File: src/rtl/otp_pkg.sv
// Shared types and defaults for the OTP frame packer: FSM states, FIFO entry layout, checksum step.
package otp_pkg;

  localparam logic [7:0] SYNC_BYTE_DEF   = 8'hA5;
  localparam int         PAYLOAD_LEN_DEF = 8;
  localparam int         FIFO_W          = 11;

  typedef enum logic [2:0] {
    IDLE = 3'd0,
    SYNC = 3'd1,
    HDR  = 3'd2,
    PAY  = 3'd3,
    CSUM = 3'd4
  } state_t;

  typedef struct packed {
    logic [2:0] index;
    logic [7:0] data;
  } fifo_entry_t;

  function automatic logic [7:0] csum_fold(input logic [7:0] acc, input logic [7:0] b);
    return acc ^ b;
  endfunction

endpackage

File: src/rtl/otp_frame_packer_if.sv
// Ciphertext input stream and framed byte output stream of the packer.
interface otp_frame_packer_if;

  logic       in_valid;
  logic [7:0] in_data;
  logic [2:0] in_index;
  logic       in_ready;
  logic       out_valid;
  logic [7:0] out_data;
  logic       out_last;
  logic       out_ready;

  modport master (
    output in_valid, in_data, in_index, out_ready,
    input  in_ready, out_valid, out_data, out_last
  );

  modport slave (
    input  in_valid, in_data, in_index, out_ready,
    output in_ready, out_valid, out_data, out_last
  );

endinterface

File: src/rtl/otp_sync_fifo.sv
// Synchronous FIFO with full/empty/count; DEPTH must be a power of two so pointers wrap naturally.
module otp_sync_fifo
  import otp_pkg::*;
#(
  parameter int WIDTH = FIFO_W,
  parameter int DEPTH = 4
) (
  input  logic                     clk,
  input  logic                     rst_n,
  input  logic                     i_push,
  input  logic [WIDTH-1:0]         i_data,
  input  logic                     i_pop,
  output logic [WIDTH-1:0]         o_data,
  output logic                     o_full,
  output logic                     o_empty,
  output logic [$clog2(DEPTH):0]   o_count
);

  localparam int AW = $clog2(DEPTH);

  logic [WIDTH-1:0] r_mem [DEPTH];
  logic [AW-1:0]    r_wr_ptr;
  logic [AW-1:0]    r_rd_ptr;
  logic [AW:0]      r_count;

  // Storage array, written on push; contents need no reset.
  always_ff @(posedge clk) begin
    if (i_push) begin
      r_mem[r_wr_ptr] <= i_data;
    end
  end

  // Pointer and occupancy tracking.
  always_ff @(posedge clk) begin
    if (!rst_n) begin
      r_wr_ptr <= {AW{1'b0}};
      r_rd_ptr <= {AW{1'b0}};
      r_count  <= {(AW+1){1'b0}};
    end else begin
      if (i_push) r_wr_ptr <= r_wr_ptr + AW'(1);
      if (i_pop)  r_rd_ptr <= r_rd_ptr + AW'(1);
      case ({i_push, i_pop})
        2'b10:   r_count <= r_count + (AW+1)'(1);
        2'b01:   r_count <= r_count - (AW+1)'(1);
        default: r_count <= r_count;
      endcase
    end
  end

  assign o_data  = r_mem[r_rd_ptr];
  assign o_full  = (r_count == (AW+1)'(DEPTH));
  assign o_empty = (r_count == (AW+1)'(0));
  assign o_count = r_count;

endmodule

File: src/rtl/otp_frame_packer.sv
// Buffers ciphertext bytes and emits SYNC/HDR/payload/CSUM frames; flags pad-index sequence gaps.
module otp_frame_packer
  import otp_pkg::*;
#(
  parameter int         PAYLOAD_LEN = PAYLOAD_LEN_DEF,
  parameter int         FIFO_DEPTH  = 4,
  parameter logic [7:0] SYNC_BYTE   = SYNC_BYTE_DEF
) (
  input  logic                clk,
  input  logic                rst_n,
  otp_frame_packer_if.slave   bus,
  output logic                seq_err,
  output logic [4:0]          frame_cnt
);

  localparam int               BW        = $clog2(PAYLOAD_LEN);
  localparam int               CW        = $clog2(FIFO_DEPTH) + 1;
  localparam logic [BW-1:0]    LAST_BEAT = BW'(PAYLOAD_LEN - 1);

  state_t              r_state;
  logic [BW-1:0]       r_beat;
  logic [7:0]          r_csum;
  logic [2:0]          r_exp_idx;
  logic [4:0]          r_frame_cnt;
  logic                r_seq_err;

  logic                w_push;
  logic                w_pop;
  logic                w_fire;
  logic                w_full;
  logic                w_empty;
  logic [CW-1:0]       w_count;
  logic [FIFO_W-1:0]   w_fifo_q;
  fifo_entry_t         w_head;
  logic                w_out_valid;
  logic [7:0]          w_out_data;
  logic                w_out_last;

  assign w_push = bus.in_valid && !w_full;
  assign w_head = fifo_entry_t'(w_fifo_q);
  assign w_fire = w_out_valid && bus.out_ready;
  assign w_pop  = w_fire && (r_state == PAY);

  otp_sync_fifo #(
    .WIDTH (FIFO_W),
    .DEPTH (FIFO_DEPTH)
  ) u_fifo (
    .clk     (clk),
    .rst_n   (rst_n),
    .i_push  (w_push),
    .i_data  ({bus.in_index, bus.in_data}),
    .i_pop   (w_pop),
    .o_data  (w_fifo_q),
    .o_full  (w_full),
    .o_empty (w_empty),
    .o_count (w_count)
  );

  // Output byte selection; every source is a register, so bytes hold while stalled.
  always_comb begin
    w_out_valid = 1'b0;
    w_out_data  = 8'h00;
    w_out_last  = 1'b0;
    case (r_state)
      IDLE: begin
        w_out_valid = 1'b0;
      end
      SYNC: begin
        w_out_valid = 1'b1;
        w_out_data  = SYNC_BYTE;
      end
      HDR: begin
        w_out_valid = 1'b1;
        w_out_data  = {r_frame_cnt, w_head.index};
      end
      PAY: begin
        w_out_valid = !w_empty;
        w_out_data  = w_head.data;
      end
      CSUM: begin
        w_out_valid = 1'b1;
        w_out_data  = r_csum;
        w_out_last  = 1'b1;
      end
      default: begin
        w_out_valid = 1'b0;
      end
    endcase
  end

  // Frame FSM, checksum, beat counter, frame counter and sequence checker.
  always_ff @(posedge clk) begin
    if (!rst_n) begin
      r_state     <= IDLE;
      r_beat      <= {BW{1'b0}};
      r_csum      <= 8'h00;
      r_exp_idx   <= 3'd0;
      r_frame_cnt <= 5'd0;
      r_seq_err   <= 1'b0;
    end else begin
      r_seq_err <= w_push && (bus.in_index != r_exp_idx);
      if (w_push) r_exp_idx <= bus.in_index + 3'd1;
      case (r_state)
        IDLE: if (w_count != CW'(0)) r_state <= SYNC;
        SYNC: if (w_fire) begin
          r_csum  <= 8'h00;
          r_state <= HDR;
        end
        HDR: if (w_fire) begin
          r_csum  <= w_out_data;
          r_beat  <= {BW{1'b0}};
          r_state <= PAY;
        end
        PAY: if (w_fire) begin
          r_csum <= csum_fold(r_csum, w_out_data);
          if (r_beat == LAST_BEAT) r_state <= CSUM;
          else                     r_beat  <= r_beat + BW'(1);
        end
        CSUM: if (w_fire) begin
          r_frame_cnt <= r_frame_cnt + 5'd1;
          r_state     <= IDLE;
        end
        default: r_state <= IDLE;
      endcase
    end
  end

  assign bus.in_ready  = !w_full;
  assign bus.out_valid = w_out_valid;
  assign bus.out_data  = w_out_data;
  assign bus.out_last  = w_out_last;
  assign seq_err       = r_seq_err;
  assign frame_cnt     = r_frame_cnt;

endmodule

File: src/flat_wrapper.sv
// flat-port wrapper written by rule: the top's interface ports become plain ports
module otp_frame_packer_flat import otp_pkg::*;
#(
  parameter int         PAYLOAD_LEN = PAYLOAD_LEN_DEF,
  parameter int         FIFO_DEPTH  = 4,
  parameter logic [7:0] SYNC_BYTE   = SYNC_BYTE_DEF
)
  (clk, rst_n, seq_err, frame_cnt, bus_in_valid, bus_in_data, bus_in_index, bus_out_ready, bus_in_ready, bus_out_valid, bus_out_data, bus_out_last);
  otp_frame_packer_if bus_i ();
  input  logic clk;
  input  logic rst_n;
  output logic seq_err;
  output logic [4:0] frame_cnt;
  input wire logic [$bits(bus_i.in_valid)-1:0] bus_in_valid;
  input wire logic [$bits(bus_i.in_data)-1:0] bus_in_data;
  input wire logic [$bits(bus_i.in_index)-1:0] bus_in_index;
  input wire logic [$bits(bus_i.out_ready)-1:0] bus_out_ready;
  output wire logic [$bits(bus_i.in_ready)-1:0] bus_in_ready;
  output wire logic [$bits(bus_i.out_valid)-1:0] bus_out_valid;
  output wire logic [$bits(bus_i.out_data)-1:0] bus_out_data;
  output wire logic [$bits(bus_i.out_last)-1:0] bus_out_last;
  assign bus_i.in_valid = bus_in_valid;
  assign bus_i.in_data = bus_in_data;
  assign bus_i.in_index = bus_in_index;
  assign bus_i.out_ready = bus_out_ready;
  assign bus_in_ready = bus_i.in_ready;
  assign bus_out_valid = bus_i.out_valid;
  assign bus_out_data = bus_i.out_data;
  assign bus_out_last = bus_i.out_last;
  otp_frame_packer #(.PAYLOAD_LEN(PAYLOAD_LEN), .FIFO_DEPTH(FIFO_DEPTH), .SYNC_BYTE(SYNC_BYTE)) u_core (.clk(clk), .rst_n(rst_n), .bus(bus_i), .seq_err(seq_err), .frame_cnt(frame_cnt));
endmodule
File: config.mk
export PLATFORM = ihp-sg13g2
export DESIGN_NAME = otp_frame_packer_flat
export DESIGN_NICKNAME = d
export VERILOG_FILES = /design/src/rtl/otp_pkg.sv /design/src/rtl/otp_frame_packer_if.sv /design/src/rtl/otp_sync_fifo.sv /design/src/rtl/otp_frame_packer.sv /design/src/flat_wrapper.sv
export SDC_FILE = /design/constraint.sdc
export NUM_CORES = 1
export LEC_CHECK = 0
export BUFFER_PORTS_ARGS = -buffer_cell sg13g2_buf_4
export CAP_MARGIN = 20
export CELL_PAD_IN_SITES_DETAIL_PLACEMENT = 0
export CELL_PAD_IN_SITES_GLOBAL_PLACEMENT = 1
export CORE_MARGIN = 25
export CORE_UTILIZATION = 40
export CTS_CLUSTER_DIAMETER = 120
export DETAILED_ROUTE_END_ITERATION = 10
export PLACE_DENSITY_LB_ADDON = 0.1
export SYNTH_ARGS = -nofsm -noshare
export SYNTH_HDL_FRONTEND = slang
export SYNTH_SLANG_ARGS = --single-unit
File: constraint.sdc
create_clock -name clk -period 1.1 [get_ports clk]
set_input_delay 0.055 -clock clk [delete_from_list [all_inputs] [get_ports clk]]
set_output_delay 0.055 -clock clk [all_outputs]
set_load 0.005 [all_outputs]
==> results of run 1 <==
==> sequential cells by signal, indices dropped and copies added, names as in the netlist, named ones only <==
register,cells
u_core.r_csum,8
u_core.frame_cnt,5
u_core.u_fifo.o_count,3
u_core.r_state,3
u_core.u_fifo.r_mem,44
u_core.u_fifo.r_wr_ptr,2
u_core.r_beat,3
u_core.u_fifo.r_rd_ptr,2
u_core.seq_err,1
u_core.r_exp_idx,3
==> stage by stage <==
step | total power, uW | util, % | setup TNS [ns] | hold slack (ns) | std cells
after floorplan | 5153 | - | 0 | 0.1570 | 422
after global placement | 5455 | 48.71 | -0.2096 | 0.2624 | 484
after detailed placement | 5479 | 48.71 | -0.5571 | 0.2638 | 484
after CTS | 7440 | 54.44 | -1.994 | 0.007548 | 540
after global routing | 7760 | 56.35 | -3.555 | 0.01087 | 565
final | 7449 | 56.35 | -1.594 | 0.02743 | 565
==> placed cells by master, fill, tap and decap left out, types with 5 or more instances in the layout <==
cell           netlist  layout
dlygate4sd3_1        0      13
dfrbpq_1            76      69
buf_1                6      55
nand2_1             29      25
mux4_1              11      11
buf_8                4      31
nor3_2               2       5
o21ai_1             21      21
buf_4                3      36
mux2_1              45      45
nand3_1             14      14
inv_1               13      16
tiehi                1      76
nand3b_1             9       9
a21oi_1             18      14
nor2_1              27      20
a22oi_1              6       6
dfrbpq_2             0       7
a21oi_2              1       5
nor2_2               3      10
xor2_1               8       8
nand2b_1             5       5
xnor2_1              6       6
buf_2                4      21
nor3_1               8       5
==> power breakdown <==
part / switching (uW) / internal (uW)
logic: 388 / 595
registers: 186 / 4420
clock network: 751 / 1110
==> what timing repair did <==
item | in CTS | in global routing
hold endpoints to repair | 50 | 0
gates resized for setup | 31 | 33
pin swaps | 14 | 27
setup endpoints to repair | 34 | 58
setup buffers | 23 | 29
hold buffers | 13 | 0
==> logic make-up (layout without fill, tap and decap cells) <==
family                 Yosys count  in the layout  synth area share [%]
AND/OR/NAND/NOR                116            116                 14.68
flip-flops                      76             76                 52.94
multiplexers                    56             56                 17.57
AO/OA/AOI/OAI                   54             54                 7.711
buffers and inverters           30            173                 4.102
XOR/XNOR                        14             14                 2.890
other                            1             76                0.1032
==> metal layers <==
| layer | up-vias | track usage [%] |
|---|---|---|
| Metal4 | 2 | 0.1604 |
| Metal1 | 1659 | - |
| Metal5 | - | 0 |
| Metal3 | 49 | 8.655 |
| Metal2 | 1348 | 14.73 |
==> worst max-delay path, stage by stage, from the launching register on <==
cell and delay [ns]:
dfrbpq_2 0.19, buf_8 0.09, mux4_1 0.23, nand2_1 0.07, a221oi_1 0.14, a21oi_1 0.07
inv_1 0.05, buf_4 0.09
==> how the worst min path moves through the flow <==
stage | from | cells past startpoint | endpoint
6_report | rst_n | 3 | u_core.r_beat[1]
5_1_grt | rst_n | 3 | u_core.r_beat[1]
4_1_cts | rst_n | 3 | u_core.r_beat[1]
3_5_place_dp | bus_in_data[1] | 2 | u_core.u_fifo.r_mem[2][1]
3_3_place_gp | bus_in_data[4] | 2 | u_core.u_fifo.r_mem[3][4]
2_1_floorplan | bus_in_valid | 2 | u_core.seq_err
==> layout make-up <==
class | count | area (um2) | share of cell area [%]
timing repair buffer | 139 | 1664 | 17.40
inverter | 13 | 72.58 | 0.7592
sequential | 76 | 3736 | 39.08
clock buffer | 17 | 391.9 | 4.099
tie | 76 | 551.6 | 5.770
clock inverter | 4 | 21.77 | 0.2277
multi-input combinational | 240 | 3123 | 32.66
==> out/qor.txt, run 1 <==
===========================================================================================
Pwr/cell area ................................................................ 779.1 nW/um2
CTS tree .....................................................................        built
Routed wl Metal3 .............................................................      5750 um
Tapcell Cnt ..................................................................            0
Number of DRC violations after detailed routing ..............................            0
Count of input and output buffers ............................................           31
Worst slack, placed ..........................................................  -0.07674 ns
Top fanout value on the critical path ........................................            6
Wire length of the first global-routing pass .................................     21470 um
Placed standard-cell area ....................................................     8263 um2
Slack of the worst reg-to-reg path ...........................................     -0.07 ns
Setup violations, final ......................................................           14
Number of max-capacitance violations reported ................................            0
Initial antenna violation count ..............................................            0
Setup skew after layout ......................................................  0.004273 ns
Max-fanout violation count ...................................................            1
Peak supply drop .............................................................    0.02524 V
Worst setup path endpoint .................................................... bus_out_data[2]
Outcome ...................................................................... finished with violations
Routed length on Metal4 ......................................................       331 um
Clock Path Buffers ...........................................................            2
Ratio of final minimum period to clock period ................................       119.3%
Post-route Metal2 wirelength .................................................      7538 um
Required @ worst endpoint ....................................................      1.04 ns
GR Overflow Total ............................................................            0
Area leader, netlist .........................................................     dfrbpq_1
Net count, final .............................................................          578
Leakage Power ................................................................    0.5295 uW
Portion of the post-synthesis area used by sequential elements ...............       52.94%
Initial Util .................................................................       41.45%
Actual slew at the worst max-slew pin ........................................    0.1857 ns
Pin count of the biggest net entering global routing .........................           17
Number of clock sinks seen by CTS ............................................           76
Proportion of layout cells with a drive suffix above 1 .......................       22.65%
Top-count cell post-synth ....................................................     dfrbpq_1
Total global-route track usage ...............................................       5.713%
Type of the worst min-delay path ............................................. input port to flop
Clock-pin slew on the worst setup and hold paths .............................      0.03 ns
Max transition margin ........................................................       92.60%
Reg-to-reg critical path endpoint ............................................ u_core.r_csum[4]
Syn Std Cell Area ............................................................     7033 um2
Row count ....................................................................           34
Worst setup slack after layout ...............................................   -0.2123 ns
Type of origin of the critical path ..........................................         flop
Remaining antenna violation count ............................................            0
Max Slew Vio Count ...........................................................            0
Fraction of post-synthesis cell area in the top cell type by area ............       52.94%
Number of buffers created by CTS .............................................           17
Synth cell count leaders ..................................................... dfrbpq_1, mux2_1, nand2_1
Number of global-route vias before repair ....................................         3195
Data arrival at the endpoint of the critical path ............................      1.26 ns
Num ports ....................................................................           32
Worst Path Class, Setup ...................................................... flop to output pin
Worst skew pair latency ......................................................      0.33 ns
Minimum period implied by the final worst setup slack ........................     1.312 ns
Width of the die .............................................................     182.6 um
Violations in the final reports .............................................. fanout limit, setup timing
Number of iterations in the first detailed-routing pass ......................            4
Total detailed-routing wirelength ............................................     13640 um
Seq cells post-synth .........................................................           76
Critical Path Sink Type ......................................................   output pin
Post-layout instance area ....................................................     9560 um2
Cell at the root of the clock tree ...........................................        buf_4
Average routed wire per standard cell ........................................     24.14 um
Number of library cell types mapped by synthesis .............................           34
Vertical extent of the die ...................................................     182.6 um
ANT cells ....................................................................            0
DP HPWL ......................................................................      9788 um
Per-instance average area after synthesis ....................................    20.27 um2
Area overhead of the layout relative to synthesis ............................       35.94%
Core area ....................................................................    16960 um2
Syn Inst Count ...............................................................          347
Fill count ...................................................................          910
Avg Vias per Cell ............................................................        5.412
Number of design-rule violations left by the first detailed-router iteration .          159
H-tree depth reported by CTS .................................................            4
Achievable clock frequency ...................................................   0.7620 GHz
R2r worst-path depth .........................................................            9
Die ar. ......................................................................    33340 um2
Commonest register cell after synthesis ......................................     dfrbpq_1
Highest metal layer used by the detailed router ..............................       Metal5
Total number of vias .........................................................         3058
RSZ-0062 raised after global routing .........................................          yes
Final weighted congestion in routability-driven placement ....................       0.4899
Number of hold violations in the final report ................................            0
Count of warnings emitted by yosys ...........................................            1
Leading cell types by total area after synthesis ............................. dfrbpq_1, mux2_1, mux4_1
===========================================================================================
Power figures use the tool's default switching activity.
==> inputs of run 2 (changes only) <==
- ABC_CLOCK_PERIOD_IN_PS: not set -> 1100
- GPL_ROUTABILITY_DRIVEN: not set -> 0
- SETUP_SLACK_MARGIN: not set -> 0.2
==> run 2 against run 1 <==
The flow still finishes with violations (fanout limit, setup timing). Die area unchanged. Clock skew is 0.0014 ns higher. Wire length rose by 6.4%. Setup slack lost 0.058 ns. Via count increased by 7.7%. Clock power rose by 9%. Sequential cell count is the same.
==> out/qor.txt, run 2 (same netlist as run 1, synthesis figures left out) <==
===========================================================================================
Outcome ...................................................................... finished with violations
Violations in the final reports .............................................. fanout limit, setup timing
Leakage Power ................................................................    0.5024 uW   -5.1%
Area overhead of the layout relative to synthesis ............................       45.25%
Proportion of layout cells with a drive suffix above 1 .......................       27.30%   +4.6 points
Initial Util .................................................................       41.45%   unchanged
Cell at the root of the clock tree ...........................................        buf_4
Total global-route track usage ...............................................       5.836%   +0.12 points
Number of clock sinks seen by CTS ............................................           76   unchanged
Data arrival at the endpoint of the critical path ............................      1.31 ns   +0.05 ns
Non-filler cells in the finished layout ......................................          608   +7.6%
Worst Path Class, Setup ...................................................... flop to output pin
Final setup TNS ..............................................................    -2.646 ns   -1.052 ns
Row count ....................................................................           34   unchanged
Type of the worst min-delay path ............................................. input port to flop
Pin count of the biggest net entering global routing .........................           17   unchanged
Most common cell after layout, fill and taps aside ...........................        buf_1
Number of max-capacitance violations reported ................................            0   unchanged
Achievable clock frequency ...................................................   0.7300 GHz   -4.2%
Die ar. ......................................................................    33340 um2   unchanged
Avg Vias per Cell ............................................................        5.418   about the same
Number of buffers created by CTS .............................................           17   unchanged
CTS tree .....................................................................        built
Number of hold violations in the final report ................................            0   unchanged
GR Overflow Total ............................................................            0   unchanged
Reg with most FFs ............................................................ u_core.u_fifo.r_mem
Vertical extent of the die ...................................................     182.6 um   unchanged
Wire length of the first global-routing pass .................................     22000 um   +2.4%
ANT cells ....................................................................            0   unchanged
Clock Path Buffers ...........................................................            2   unchanged
Number of iterations in the first detailed-routing pass ......................            4   unchanged
Type of origin of the critical path ..........................................         flop
Ratio of final minimum period to clock period ................................       124.5%   +5.2 points
Max transition margin ........................................................       92.00%   -0.59 points
Number of global-route vias before repair ....................................         3360   +5.2%
Setup violations, final ......................................................           40   +26
Pwr/cell area ................................................................ 755.1 nW/um2   -3.1%
Number of DRC violations after detailed routing ..............................            0   unchanged
Average routed wire per standard cell ........................................     23.86 um   -1.1%
Top fanout value on the critical path ........................................            5   -1
Number of flip-flops in the largest register .................................           44   unchanged
DP HPWL ......................................................................      9665 um   -1.3%
Max Slew Vio Count ...........................................................            0   unchanged
Core area ....................................................................    16960 um2   unchanged
Fill count ...................................................................          867   -4.7%
Max-fanout violation count ...................................................            1   unchanged
Total number of vias .........................................................         3294   +7.7%
Peak supply drop .............................................................    0.01086 V   -57%
Actual slew at the worst max-slew pin ........................................    0.2006 ns   +0.01490 ns
Critical Path Sink Type ......................................................   output pin
Width of the die .............................................................     182.6 um   unchanged
Required @ worst endpoint ....................................................      1.04 ns   about the same
Clock-pin slew on the worst setup and hold paths .............................      0.04 ns   about the same
H-tree depth reported by CTS .................................................            4   unchanged
Minimum period implied by the final worst setup slack ........................     1.370 ns   +0.05759 ns
Total detailed-routing wirelength ............................................     14510 um   +6.4%
Num ports ....................................................................           32   unchanged
Initial antenna violation count ..............................................            0   unchanged
Count of input and output buffers ............................................           31   unchanged
Remaining antenna violation count ............................................            0   unchanged
Net count, final .............................................................          610   +5.5%
Number of design-rule violations left by the first detailed-router iteration .          127   -20%
Dpl cells ....................................................................          482   -0.41%
Setup skew after layout ......................................................  0.005704 ns   +0.001431 ns
Tapcell Cnt ..................................................................            0   unchanged
RSZ-0062 raised after global routing .........................................          yes
Commonest non-fill, non-tap cells in the layout .............................. buf_1, tiehi, dfrbpq_1
Worst setup slack after layout ...............................................   -0.2699 ns   -0.05759 ns
Worst skew pair latency ......................................................      0.33 ns   about the same
===========================================================================================
## run 2: cell count changes in the layout (fill, tap and decap cells not counted), sizes merged
cell	before	now
buf	143	185
dlygate4sd3	13	14
## run 2: power breakdown
group          internal, uW  switching [uW]
logic                   660             430
clock network          1220             801
registers              4420             183
## run 2: routing by layer
layer   GRT usage (%)  routed length (um)  vias to the layer above
Metal5              0                   0                        -
Metal4         0.2807                 333                        0
Metal3          8.934                5859                       59
Metal2          14.81                8316                     1497
Metal1              -                   -                     1738
## run 2: area by class of cell
type	count	area [um2]	area share (%)
repair buffers	171	2148	21.03
flip-flops and latches	76	3738	36.59
multi-input cells	240	3211	31.44
clock inverters	4	21.77	0.2131
tie cells	76	551.6	5.400
inverters	13	72.58	0.7105
clock buffers	28	471.7	4.618
## run 2: metrics by stage
step / power (uW) / cell area (um2) / utilization, % / setup WS, ns / hold WS [ns]
2_1_floorplan: 5167 / 7626 / - / 0.1300 / 0.1691
3_3_place_gp: 5449 / 8248 / 48.62 / 0.002821 / 0.2610
3_5_place_dp: 5466 / 8248 / 48.62 / 0.002104 / 0.2636
4_1_cts: 7659 / 9615 / 56.67 / -0.2705 / 0.009565
5_1_grt: 8032 / 10220 / 60.21 / -0.3473 / 0.03153
6_report: 7714 / 10220 / 60.21 / -0.2699 / 0.03310
## run 2: worst paths after layout
path                             startpoint                         to  slack (ns)  depth (start not counted)
setup / recovery                       flop            bus_out_data[0]       -0.27                          7
hold / removal                bus_out_ready          u_core.r_state[0]        0.03                          4
setup reg to reg          u_core.r_state[1]           u_core.r_csum[2]       -0.12                         10
hold reg to reg   u_core.u_fifo.r_mem[0][6]  u_core.u_fifo.r_mem[0][6]        0.32                          1
## run 2: critical path, cell delays in order, from the launching register on
cell and delay (ns):
dfrbpq_2 0.20, buf_8 0.09, buf_8 0.07, mux4_1 0.25, a21oi_2 0.09, nor3_2 0.09, a21o_1 0.09, buf_4 0.09
## run 2: repair_timing
| item | CTS | global route |
|---|---|---|
| setup buffers | 45 | 35 |
| hold endpoints to repair | 50 | 0 |
| hold buffers | 14 | 0 |
| gates resized for setup | 64 | 54 |
| endpoints found under the setup margin | 80 | 86 |
| pin swaps | 40 | 36 |
